**src/rtl/atm_port_ctrl_pkg.sv**
```systemverilog
// Shared constants and state encodings for the ATM port controller and its DOS/stall unit.
package atm_port_ctrl_pkg;

   // 7FFD is partially decoded: only za[15] and za[1] must be low.
   localparam logic [15:0] PORT_7FFD_MASK = 16'h8002;
   localparam logic [15:0] PORT_EFF7      = 16'hEFF7;
   localparam logic [7:0]  PORT_77_LO     = 8'h77;
   localparam logic [7:0]  PORT_F7_LO     = 8'hF7;

   localparam logic       PAGER_OFF_RST  = 1'b1;
   localparam logic       PENT_ROM_RST   = 1'b0;
   localparam logic [5:0] PENT_PAGE_RST  = 6'h00;
   localparam logic       PENT_RAM0_RST  = 1'b0;
   localparam logic       PENT_1M_RST    = 1'b0;
   localparam logic       PENT_LOCK_RST  = 1'b0;

   typedef enum logic {WR_IDLE, WR_WAIT} wr_state_t;
   typedef enum logic {DS_IDLE, DS_STALL} ds_state_t;

endpackage

```
**src/rtl/atm_port_ctrl_dos_stall.sv**
```systemverilog
// DOS flag owner: merges per-window enter/exit strobes and stalls the Z80 clock
// for STALL_LEN fclk cycles whenever DOS ROM switches in.
module atm_dos_stall
   import atm_port_ctrl_pkg::*;
#(
   parameter int unsigned STALL_LEN = 4
) (
   input  logic       fclk,
   input  logic       arst_n,
   input  logic [3:0] dos_turn_on,
   input  logic [3:0] dos_turn_off,
   output logic       dos,
   output logic       zclk_stall
);

   ds_state_t  state_q, state_d;
   logic [2:0] cnt_q, cnt_d;
   logic       dos_q, dos_d;
   logic       stall_q, stall_d;

   always_comb begin
      state_d = state_q;
      cnt_d   = cnt_q;
      dos_d   = dos_q;
      stall_d = stall_q;
      case (state_q)
         DS_IDLE: begin
            // Turn-on has priority when both arrive together.
            if ((|dos_turn_on) && !dos_q) begin
               dos_d   = 1'b1;
               cnt_d   = 3'(STALL_LEN - 1);
               stall_d = 1'b1;
               state_d = DS_STALL;
            end else if ((|dos_turn_off) && dos_q) begin
               dos_d = 1'b0;
            end
         end
         DS_STALL: begin
            if (cnt_q == 3'd0) begin
               stall_d = 1'b0;
               state_d = DS_IDLE;
            end else begin
               cnt_d = cnt_q - 3'd1;
            end
         end
      endcase
   end

   always_ff @(posedge fclk or negedge arst_n) begin
      if (!arst_n) begin
         state_q <= DS_IDLE;
         cnt_q   <= 3'd0;
         dos_q   <= 1'b0;
         stall_q <= 1'b0;
      end else begin
         state_q <= state_d;
         cnt_q   <= cnt_d;
         dos_q   <= dos_d;
         stall_q <= stall_d;
      end
   end

   assign dos        = dos_q;
   assign zclk_stall = stall_q;

endmodule

```
**src/rtl/atm_port_ctrl.sv**
```systemverilog
// Global ATM paging state: decodes Z80 writes to 7FFD/EFF7/xx77/xxF7 once per
// I/O cycle and hosts the DOS/stall unit shared by all four window pagers.
module atm_port_ctrl
   import atm_port_ctrl_pkg::*;
#(
   parameter int unsigned STALL_LEN = 4
) (
   input  logic        fclk,
   input  logic        arst_n,
   input  logic        zpos,
   input  logic        zneg,
   input  logic [15:0] za,
   input  logic [7:0]  zd,
   input  logic        iorq_n,
   input  logic        wr_n,
   input  logic        m1_n,
   input  logic [3:0]  dos_turn_on,
   input  logic [3:0]  dos_turn_off,
   output logic        atm_xxF7_wr,
   output logic        pager_off,
   output logic        pent1m_ROM,
   output logic [5:0]  pent1m_page,
   output logic        pent1m_ram0_0,
   output logic        pent1m_1m_on,
   output logic        dos,
   output logic        zclk_stall
);

   wr_state_t  wr_state_q, wr_state_d;
   logic       pager_off_q, pager_off_d;
   logic       rom_q, rom_d;
   logic [5:0] page_q, page_d;
   logic       ram0_q, ram0_d;
   logic       onem_q, onem_d;
   logic       lock_q, lock_d;
   logic       xxf7_wr_q, xxf7_wr_d;

   logic z_edge, io_wr, accept;
   logic hit_7ffd, hit_eff7, hit_77, hit_f7;

   // zpos and zneg never coincide on a real Z80 clock; zneg only vetoes a malformed edge.
   assign z_edge = zpos & ~zneg;
   assign io_wr  = ~iorq_n & ~wr_n & m1_n;
   assign accept = (wr_state_q == WR_IDLE) && z_edge && io_wr;

   assign hit_7ffd = ((za & PORT_7FFD_MASK) == 16'h0000) && (!lock_q || onem_q);
   assign hit_eff7 = (za == PORT_EFF7) && !dos;
   assign hit_77   = (za[7:0] == PORT_77_LO) && dos;
   assign hit_f7   = (za[7:0] == PORT_F7_LO) && dos;

   always_comb begin
      wr_state_d  = wr_state_q;
      pager_off_d = pager_off_q;
      rom_d       = rom_q;
      page_d      = page_q;
      ram0_d      = ram0_q;
      onem_d      = onem_q;
      lock_d      = lock_q;
      xxf7_wr_d   = 1'b0;
      case (wr_state_q)
         WR_IDLE: begin
            if (accept) begin
               wr_state_d = WR_WAIT;
               if (hit_7ffd) begin
                  rom_d = zd[4];
                  if (onem_q) begin
                     page_d = {zd[5], zd[7:6], zd[2:0]};
                  end else begin
                     page_d = {3'b000, zd[2:0]};
                     lock_d = zd[5];
                  end
               end
               if (hit_eff7) begin
                  onem_d = ~zd[2];
                  ram0_d = zd[3];
               end
               if (hit_77) begin
                  pager_off_d = ~za[8];
               end
               xxf7_wr_d = hit_f7;
            end
         end
         WR_WAIT: begin
            // Hold off until the I/O cycle ends so wait states cannot re-trigger.
            if (z_edge && iorq_n) begin
               wr_state_d = WR_IDLE;
            end
         end
      endcase
   end

   always_ff @(posedge fclk or negedge arst_n) begin
      if (!arst_n) begin
         wr_state_q  <= WR_IDLE;
         pager_off_q <= PAGER_OFF_RST;
         rom_q       <= PENT_ROM_RST;
         page_q      <= PENT_PAGE_RST;
         ram0_q      <= PENT_RAM0_RST;
         onem_q      <= PENT_1M_RST;
         lock_q      <= PENT_LOCK_RST;
         xxf7_wr_q   <= 1'b0;
      end else begin
         wr_state_q  <= wr_state_d;
         pager_off_q <= pager_off_d;
         rom_q       <= rom_d;
         page_q      <= page_d;
         ram0_q      <= ram0_d;
         onem_q      <= onem_d;
         lock_q      <= lock_d;
         xxf7_wr_q   <= xxf7_wr_d;
      end
   end

   atm_dos_stall #(
      .STALL_LEN (STALL_LEN)
   ) u_dos_stall (
      .fclk         (fclk),
      .arst_n       (arst_n),
      .dos_turn_on  (dos_turn_on),
      .dos_turn_off (dos_turn_off),
      .dos          (dos),
      .zclk_stall   (zclk_stall)
   );

   assign atm_xxF7_wr   = xxf7_wr_q;
   assign pager_off     = pager_off_q;
   assign pent1m_ROM    = rom_q;
   assign pent1m_page   = page_q;
   assign pent1m_ram0_0 = ram0_q;
   assign pent1m_1m_on  = onem_q;

endmodule
```
**config.mk**
```make
export PLATFORM = asap7
export DESIGN_NAME = atm_port_ctrl
export DESIGN_NICKNAME = d
export VERILOG_FILES = /design/src/rtl/atm_port_ctrl_pkg.sv /design/src/rtl/atm_port_ctrl_dos_stall.sv /design/src/rtl/atm_port_ctrl.sv
export SDC_FILE = /design/constraint.sdc
export NUM_CORES = 1
export LEC_CHECK = 0
export BUFFER_PORTS_ARGS = -buffer_cell BUFx2_ASAP7_75t_R
export CAP_MARGIN = 20
export CORE_ASPECT_RATIO = 1.5
export CORE_UTILIZATION = 54
export CORNER = TC
export CTS_BUF_LIST = BUFx4_ASAP7_75t_R BUFx8_ASAP7_75t_R
export DETAILED_ROUTE_END_ITERATION = 7
export GPL_ROUTABILITY_DRIVEN = 0
export PLACE_DENSITY = 0.95
export SYNTH_ARGS = -nofsm -noshare
export SYNTH_HDL_FRONTEND = slang
export SYNTH_HIERARCHICAL = 1
export SYNTH_MINIMUM_KEEP_SIZE = 0
export SYNTH_SLANG_ARGS = --single-unit
```
**constraint.sdc**
```tcl
# times in ps, capacitances in fF
create_clock -name fclk -period 444 [get_ports fclk]
set_input_delay 66.6 -clock fclk [delete_from_list [all_inputs] [get_ports fclk]]
set_output_delay 66.6 -clock fclk [all_outputs]
set_load 1 [all_outputs]
```
==> results.ini, run 1 <==
[timing]
finalSetupViolations = 0
finalCritPeriodShare_pct = 58.0
worst_hold_slack_ps = 21.1
fin_crit_ps = 257
slew_viol_final = 0
fmax_mhz = 3890
maxSlewHeadroom_pct = 72.4
clock_skew_ps = 2.68
grt_setup_unrepaired = false
tns_ps = 0
finalHoldViolCount = 0
worst_pin_slew_ps = 88.4

[yosys]
ys_types = 27
yosys.area.top_type = DFFASRHQNx1
synthTopCellsByArea = DFFASRHQNx1 (46%), INVx1 (6.7%), AND4x1 (6.5%)
syn_avg_cell_area_sq_um = 0.135
netlist_area_sq_um = 15.7
yosys-top-cells-count = INVx1 (24), DFFASRHQNx1 (19), AND4x1 (10), AO21x1 (10), NAND2x1 (9)
synthFlopType = DFFASRHQNx1
syn_inst = 116
yosys_register_bits = 19
synth.yosys.seq_area_share_pct = 45.9
synth.top_cell.area_share_pct = 45.9
synthMostInstantiatedCell = INVx1
async_flop_share_pct = 100
yosys_warnings = 33

[die]
core_area_sq_um = 28.3
pin_count = 52
die_w_microns = 6.40
die_h_microns = 8.60
num_rows = 24
dieArea_sq_um = 55.0
start_util_pct = 55.3

[cts]
cts_root_buf = BUFx4
cts_buffers = 3
cts_buffer_depth = 2
cts-resized-gates = 0
post-cts-setup-buffers = 0
ctsHoldBuffers = 0
cts_max_level = 1
cts_sinks = 19
cts.reportedPaths.clkPinSlew_ps = 21
cts_tree = built
clk_latency_ps = 51

[grt]
grt_pass1_vias = 1312
grt_max_degree = 20
use_m3_pct = 16.4
grt_busiest_layer = M3
m4_usage_pct = 3.19
overflow = 0
grt_usage_pct = 7.93
m2_usage_pct = 14.4
grt_pass1_wl_microns = 564

[setup_path]
critPathArrivalTime_ps = 191
end_kind = output pin
required_ps = 377
cp-start-kind = flip-flop
critPathKind = reg2out
cp_max_fo = 4

[power_and_ir_drop]
p_per_area_mw_per_mm2 = 6520
pwr-share-clk_pct = 22.0
p_sw_share_pct = 36.6
max-vdd-ir-drop_mv = 2.71
p_leak_nw = 14.9
p_int_w = 0.0000894
finalPower_w = 0.000141
power_frac_seq_pct = 41.6
pwr-share-comb_pct = 36.4
power_switching_w = 0.0000516

[detailed_routing]
drt_iter0_drc = 18
drc = 0
routed_wl_microns = 334
first_pass_iters = 3
vias = 1278
via_per_inst = 5.48
wl_per_cell_microns = 1.43
ant_nets = 0

[finish]
largest_register_ffs = 6
utilization_pct = 76.3
ff_latch_area_sq_um = 7.20
drive_gt1_share_pct = 39.5
multiInputGateArea_sq_um = 6.97
synthToLayoutAreaGrowth_pct = 37.9
nFillCells = 152
num_antenna_cells = 0
stdcell_count = 233
nets = 225

[run]
max_cap_viol_count = 0

[run_status]
outcome = finished clean

[placement]
dp_hpwl_microns = 298
portBuffers = 51
dp_cells = 229

[hold_path]
hold_class = in2async

==> power groups by stage <==
stage	Combinational, W	Clock, W	Sequential (W)
finish	0.0000513	0.0000310	0.0000587
global route	0.0000539	0.0000324	0.0000594
CTS	0.0000514	0.0000312	0.0000587
detailed placement	0.0000512	0	0.0000598
global placement	0.0000501	0	0.0000592
floorplan	0.0000438	0	0.0000547
==> final timing paths <==
path / from / to / slack, ps / cells after the start
setup / recovery: u_dos_stall/dos / dos / 187 / 2
hold / removal: arst_n / u_dos_stall/cnt_q[1] / 21 / 1
setup reg to reg: wr_state_q / pent1m_1m_on / 197 / 4
hold reg to reg: lock_q / lock_q / 56 / 1
max in group asynchronous: arst_n / pager_off / 378 / 1
min in group fclk: za[7] / atm_xxF7_wr / 33 / 2
==> cell usage in the layout (no fill, tap or decap), drive strengths merged <==
cell | netlist | final
AND2 | 3 | 3
AND3 | 8 | 8
AND4 | 10 | 10
AND5 | 1 | 1
AO21 | 10 | 10
AOI22 | 1 | 1
BUF | 3 | 55
DFFASRHQN | 19 | 19
INV | 25 | 25
NAND2 | 9 | 9
NAND3 | 2 | 2
NOR2 | 2 | 2
NOR3 | 1 | 1
OA21 | 5 | 5
OA211 | 1 | 1
OA22 | 1 | 1
OAI21 | 3 | 3
OR2 | 1 | 1
OR4 | 6 | 6
OR5 | 2 | 2
TIEHI | 2 | 19
XOR2 | 1 | 1
==> metrics by stage <==
| step | instance area, sq um | setup slack (ps) |
|---|---|---|
| after global placement | 21.2 | 196 |
| final | 21.6 | 187 |
| after global routing | 21.6 | 182 |
| after floorplan | 16.4 | 219 |
| after detailed placement | 21.2 | 191 |
| after CTS | 21.6 | 187 |
==> kinds of logic after synthesis <==
| logic type | after synthesis | synth area share (%) |
|---|---|---|
| and+or+nand+nor | 45 | 29.7 |
| buffers and inverters | 28 | 9.11 |
| AOI/OAI and AO/OA | 21 | 13.7 |
| DFF | 19 | 45.9 |
| other | 2 | 0.558 |
| xor gates and xnor gates | 1 | 1.02 |
==> layer usage <==
| layer | vias to the layer above | wire (microns) |
|---|---|---|
| M7 | - | 0 |
| M6 | 0 | 0 |
| M5 | 0 | 26 |
| M4 | 23 | 34 |
| M3 | 74 | 171 |
| M2 | 670 | 102 |
| M1 | 511 | - |
==> critical path, cell delays in order, from the launching register on <==
cell         delay, ps
DFFASRHQNx1         81
INVx1               32
BUFx2               26
==> cell type report <==
cell class                 count  share of cell area (%)
sequential                    19                    33.3
multi-input combinational     67                    32.2
tie                           19                    3.84
clock buffer                   4                    1.89
inverter                      25                    5.12
tap                           48                    6.47
timing repair buffer          51                    17.2
(Power assumes the default switching activity.)
==> run 2: changes to the inputs <==
--- a/config.mk
+++ b/config.mk
@@ -8,12 +8,12 @@
 export BUFFER_PORTS_ARGS = -buffer_cell BUFx2_ASAP7_75t_R
 export CAP_MARGIN = 20
 export CORE_ASPECT_RATIO = 1.5
-export CORE_UTILIZATION = 54
+export CORE_UTILIZATION = 45
 export CORNER = TC
 export CTS_BUF_LIST = BUFx4_ASAP7_75t_R BUFx8_ASAP7_75t_R
 export DETAILED_ROUTE_END_ITERATION = 7
 export GPL_ROUTABILITY_DRIVEN = 0
-export PLACE_DENSITY = 0.95
+export PLACE_DENSITY = 0.87
 export SYNTH_ARGS = -nofsm -noshare
 export SYNTH_HDL_FRONTEND = slang
 export SYNTH_HIERARCHICAL = 1
==> constraint.sdc (replaced) <==
# times in ps, capacitances in fF
create_clock -name fclk -period 229 [get_ports fclk]
set_input_delay 34.35 -clock fclk [delete_from_list [all_inputs] [get_ports fclk]]
set_output_delay 34.35 -clock fclk [all_outputs]
set_load 1 [all_outputs]
==> run 2 against run 1 <==
Net effect: register-to-register slack worse by 190 ps; sequential share of layout area down 0.77 points; worst hold slack worse by 21 ps.
==> results.ini, run 2 (same netlist as run 1, synthesis figures left out) <==
[die]
num_rows = 26
pin_count = 52
core_area_sq_um = 33.4
die_w_microns = 6.82
dieArea_sq_um = 62.9
die_h_microns = 9.23
start_util_pct = 47.0

[finish]
final_common_cell = BUFx2
drive_gt1_share_pct = 41.6
largest_register_ffs = 6
synthToLayoutAreaGrowth_pct = 41.2
final_cell_mix = BUFx2 (52), INVx1 (24), DFFASRHQNx1 (19), TIEHIx1 (19), AO21x1 (10)
nets = 230
num_antenna_cells = 0
nFillCells = 187

[grt]
grt_usage_pct = 6.97
grt_max_degree = 20
grt_pass1_wl_microns = 560
grt_pass1_vias = 1321
overflow = 0

[setup_path]
startpoint = wr_state_q
reg2reg_depth = 5
end_kind = flip-flop
crit_chain = BUFx3, NAND2x1, OR4x1, OR5x2, OA21x2
r2r_slack_ps = 11
r2r-start = wr_state_q
cpMaxStageDelayCell = DFFASRHQNx1
cp-start-kind = flip-flop
required_ps = 279
max_stage_delay_ps = 61
crit_end = pent1m_1m_on
critPathKind = reg2reg
critPathArrivalTime_ps = 268
cp_max_fo = 4
r2r_end = pent1m_1m_on

[detailed_routing]
wl_per_cell_microns = 1.43
routed_wl_microns = 345
via_per_inst = 5.49
ant_nets = 0
m4WireLength_microns = 37
m2Wirelength_microns = 103
drt_iter0_drc = 21
drc = 0
vias = 1329
first_pass_iters = 2
wl_m3_microns = 175

[timing]
grt_setup_unrepaired = false
finalCritPeriodShare_pct = 95.2
fin_crit_ps = 218
worst_pin_slew_ps = 89.2
tns_ps = 0
maxSlewHeadroom_pct = 72.1
slew_viol_final = 0
finalSetupViolations = 0
finalHoldViolCount = 0
worst_hold_slack_ps = 0.445
clock_skew_ps = 2.89
fmax_mhz = 4590

[hold_path]
hp-start = za[7]
whs_path_depth = 2
hold_class = in2reg

[placement]
dp_hpwl_microns = 303
portBuffers = 51

[cts]
cts_tree = built
cts_sinks = 19
cts_buffers = 3
cts_buffer_depth = 2
clk_latency_ps = 52
cts_root_buf = BUFx4
cts.reportedPaths.clkPinSlew_ps = 23
cts_max_level = 1

[power_and_ir_drop]
pwr-share-comb_pct = 40.1
p_leak_nw = 15.6
p_per_area_mw_per_mm2 = 12500
power_switching_w = 0.000105
p_sw_share_pct = 38.0
pwr-share-clk_pct = 20.3
p_int_w = 0.000171
power_frac_seq_pct = 39.6
max-vdd-ir-drop_mv = 6.04

[run_status]
outcome = finished clean

[run]
max_cap_viol_count = 0

run 2: how the worst min path moves through the flow:
stage                                 to  slack, ps
after floorplan                pager_off          8
after global placement    pent1m_page[0]         48
after detailed placement  pent1m_page[0]         49
after CTS                    atm_xxF7_wr        0.5
after global routing         atm_xxF7_wr        0.4
final                        atm_xxF7_wr        0.4
run 2: routing by layer:
layer,up-vias,part of all wire (%),global-route usage (%)
M2,680,30,12.4
M3,98,51,14.1
M5,0,8.4,4.30
M1,521,-,-
M6,0,0,0
M7,-,0,0
M4,30,11,3.25
run 2: power groups by stage:
stage / Clock [W] / Combinational (W) / Sequential, W
floorplan: 0 / 0.0000849 / 0.000106
finish: 0.0000560 / 0.000111 / 0.000109
detailed placement: 0 / 0.000111 / 0.000112
global placement: 0 / 0.000107 / 0.000111
global route: 0.0000581 / 0.000116 / 0.000111
CTS: 0.0000558 / 0.000111 / 0.000110
run 2: timing repair:
item,CTS,global route
hold buffers,1,0
endpoints found under the setup margin,2,0
gates resized for setup,1,0
setup buffers,0,0
endpoints found under the hold margin,18,0
run 2: area by class of cell:
type | instances | area, sq um | area share [%]
Clock buffer | 3 | 0.306 | 1.38
Inverter | 25 | 1.11 | 5.00
Sequential cell | 19 | 7.20 | 32.5
Timing Repair Buffer | 56 | 4.14 | 18.7
Clock inverter | 1 | 0.0583 | 0.263
Tie cell | 19 | 0.831 | 3.75
Tap cell | 52 | 1.52 | 6.85
Multi-Input combinational cell | 67 | 6.98 | 31.5
run 2: metrics by stage:
step	cells	util [%]	setup slack, ps	area [sq um]	total power (W)
2_1_floorplan	133	-	4.08	16.4	0.000191
3_3_place_gp	237	65.0	8.04	21.7	0.000217
3_5_place_dp	237	65.0	1.69	21.7	0.000222
4_1_cts	242	66.4	11.7	22.1	0.000276
5_1_grt	242	66.4	6.45	22.1	0.000285
6_report	242	66.4	11.0	22.1	0.000276
run 2: critical path, delay by kind of cell, from the launching register on:
kind | cells | cell delay, ps
buffers and inverters | 1 | 24
DFF | 1 | 61
AOI/OAI and AO/OA | 1 | 19
and+or+nand+nor | 3 | 111
==> run 3: changes to the inputs <==
--- a/config.mk
+++ b/config.mk
@@ -5,10 +5,11 @@
 export SDC_FILE = /design/constraint.sdc
 export NUM_CORES = 1
 export LEC_CHECK = 0
+export ABC_AREA = 1
 export BUFFER_PORTS_ARGS = -buffer_cell BUFx2_ASAP7_75t_R
 export CAP_MARGIN = 20
 export CORE_ASPECT_RATIO = 1.5
-export CORE_UTILIZATION = 45
+export CORE_UTILIZATION = 47
 export CORNER = TC
 export CTS_BUF_LIST = BUFx4_ASAP7_75t_R BUFx8_ASAP7_75t_R
 export DETAILED_ROUTE_END_ITERATION = 7
==> run 3 against run 2 <==
Net effect: critical path type is now reg2out; clock-buffer cell count rose by 1; combinational power barely moved; fmax fell by 1.7%; setup slack got worse by 3.7 ps; worst hold slack improved by 1.6 ps; critical endpoint is now dos; via count fell by 4.2%; area after synthesis rose by 16%; highest routed layer unchanged.
==> results.ini, run 3 <==
[yosys]
yosys.area.top_type = DFFASRHQNx1
synth-xor-area-share_pct = 0
synthMostInstantiatedCell = INVx1
synth_compound_area_share_pct = 12.5
netlist_area_sq_um = 18.2
synthTopCellsByArea = DFFASRHQNx1 (39%), NOR2x1 (10%), NAND2x1 (9.6%)
ys_types = 20
synth_comb_area_leader = simple AND/OR/NAND/NOR gates
yosys_register_bits = 19
synth.yosys.seq_area_share_pct = 39.5
yosys_warnings = 33
synthFlopType = DFFASRHQNx1
synth_adder_area_share_pct = 0
yosys-top-cells-count = INVx1 (28), NOR2x1 (21), NAND2x1 (20)
synth.top_cell.area_share_pct = 39.5
yosys.area_share.simple_pct = 38.3
syn_avg_cell_area_sq_um = 0.134
syn_inst = 136
async_flop_share_pct = 100

[power_and_ir_drop]
p_leak_nw = 18.3
p_per_area_mw_per_mm2 = 11300
max-vdd-ir-drop_mv = 6.41
finalPower_w = 0.000283

[setup_path]
critPathKind = reg2out
cpMaxStageDelayCell = DFFASRHQNx1
cp_max_fo = 5
required_ps = 195
critPathArrivalTime_ps = 187
max_stage_delay_ps = 74
end_kind = output pin
crit_chain = INVx2, BUFx3, BUFx2
cp-start-kind = flip-flop

[cts]
cts_buffer_depth = 2
cts_buffers = 3
cts_max_level = 1
cts_sinks = 19
cts_tree = built
clk_latency_ps = 51
cts.reportedPaths.clkPinSlew_ps = 21
cts_root_buf = BUFx4

[finish]
final_cell_mix = BUFx2 (52), INVx1 (26), NOR2x1 (21), NAND2x1 (20)
largest_register_ffs = 6
drive_gt1_share_pct = 37.4
num_antenna_cells = 0
nets = 254
final_area_sq_um = 25.1
final_common_cell = BUFx2
synthToLayoutAreaGrowth_pct = 37.6
utilization_pct = 68.6

[run]
max_cap_viol_count = 0

[detailed_routing]
drt_iter0_drc = 19
routed_wl_microns = 303
ant_nets = 0
wl_m3_microns = 144
wl_per_cell_microns = 1.13
drc = 0
first_pass_iters = 3
vias = 1273
m2Wirelength_microns = 89
via_per_inst = 4.75
m4WireLength_microns = 42

[grt]
grt_pass1_vias = 1262
grt_max_degree = 20
grt_usage_pct = 5.74
overflow = 0
grt_pass1_wl_microns = 503

[timing]
finalCritPeriodShare_pct = 96.8
maxSlewHeadroom_pct = 73.7
fin_crit_ps = 222
finalSetupViolations = 0
grt_setup_unrepaired = false
fmax_mhz = 4510
worst_pin_slew_ps = 84.2
finalHoldViolCount = 0
tns_ps = 0
slew_viol_final = 0
clock_skew_ps = 2.35

[run_status]
outcome = finished clean

[placement]
portBuffers = 51
dp_hpwl_microns = 270
place_area_sq_um = 24.0

[hold_path]
hold_class = in2reg

[die]
die_h_microns = 9.63
pin_count = 52
num_rows = 27
core_area_sq_um = 36.6
die_w_microns = 7.09
dieArea_sq_um = 68.2
start_util_pct = 49.8

-- run 3: cell count changes after synthesis, sizes merged, moves of 8 or more --
cell / delta
NOR2: +23
AND3: -8
AND4: -9
AOI21: +8
NAND2: +16
-- run 3: kinds of logic after synthesis --
group	count (synthesis)
compound gates	20
other cells	2
buf+inv	31
flops	19
simple gates	64
-- run 3: layout make-up --
class | count | area, sq um
Clock buffer | 4 | 0.408
Fill cell | 209 | 11.5
Inverter | 29 | 1.31
Multi-Input combinational cell | 84 | 9.26
Sequential cell | 19 | 7.20
Tap cell | 54 | 1.57
Tie cell | 19 | 0.831
Timing Repair Buffer | 59 | 4.52
-- run 3: metrics by stage --
stage / std cells / hold slack (ps) / setup WS (ps)
final: 268 / 2.07 / 7.27
after global routing: 268 / 1.67 / 2.22
after CTS: 262 / 1.96 / 3.27
after detailed placement: 257 / 48.3 / 6.10
after global placement: 257 / 48.2 / 8.84
after floorplan: 153 / 7.68 / 11.1
-- run 3: critical path: cells and delay by family (launching register included) --
kind	cells	cell delay (ps)
buffers and inverters	3	62
DFF	1	74
-- run 3: final timing paths --
kind	start	to	cells after the start	slack, ps
min in group asynchronous	arst_n	pent1m_page[3]	2	4
max in group asynchronous	arst_n	pager_off	2	176
hold reg to reg	lock_q	lock_q	1	56
hold / removal	zd[1]	pent1m_page[1]	3	2
setup / recovery	u_dos_stall/dos	dos	3	7
setup reg to reg	wr_state_q	pent1m_page[2]	5	10
-- run 3: metal layers --
layer  global-route usage, %  vias up  part of all wire, %
M7                         0        -                    0
M3                      11.4       90                   48
M6                         0        0                    0
M4                      2.69       29                   14
M5                      3.70        0                  9.2
M2                      10.4      612                   29
M1                         -      542                    -
-- run 3: where the power goes --
group / internal [W] / total [W] / switching [W] / leakage (nW)
registers: 0.0000956 / 0.000114 / 0.0000183 / 3.24
clock network: 0.0000314 / 0.0000603 / 0.0000288 / 0.477
logic: 0.0000468 / 0.000109 / 0.0000621 / 14.6
total: 0.000174 / 0.000283 / 0.000109 / 18.3
-- run 3: what timing repair did --
action,4_1_cts,5_1_grt
resized for setup,1,1
setup buffers,0,6
hold buffers,1,0
endpoints found under the setup margin,1,4
cloned,0,0
pin swaps,0,1
endpoints found under the hold margin,18,0
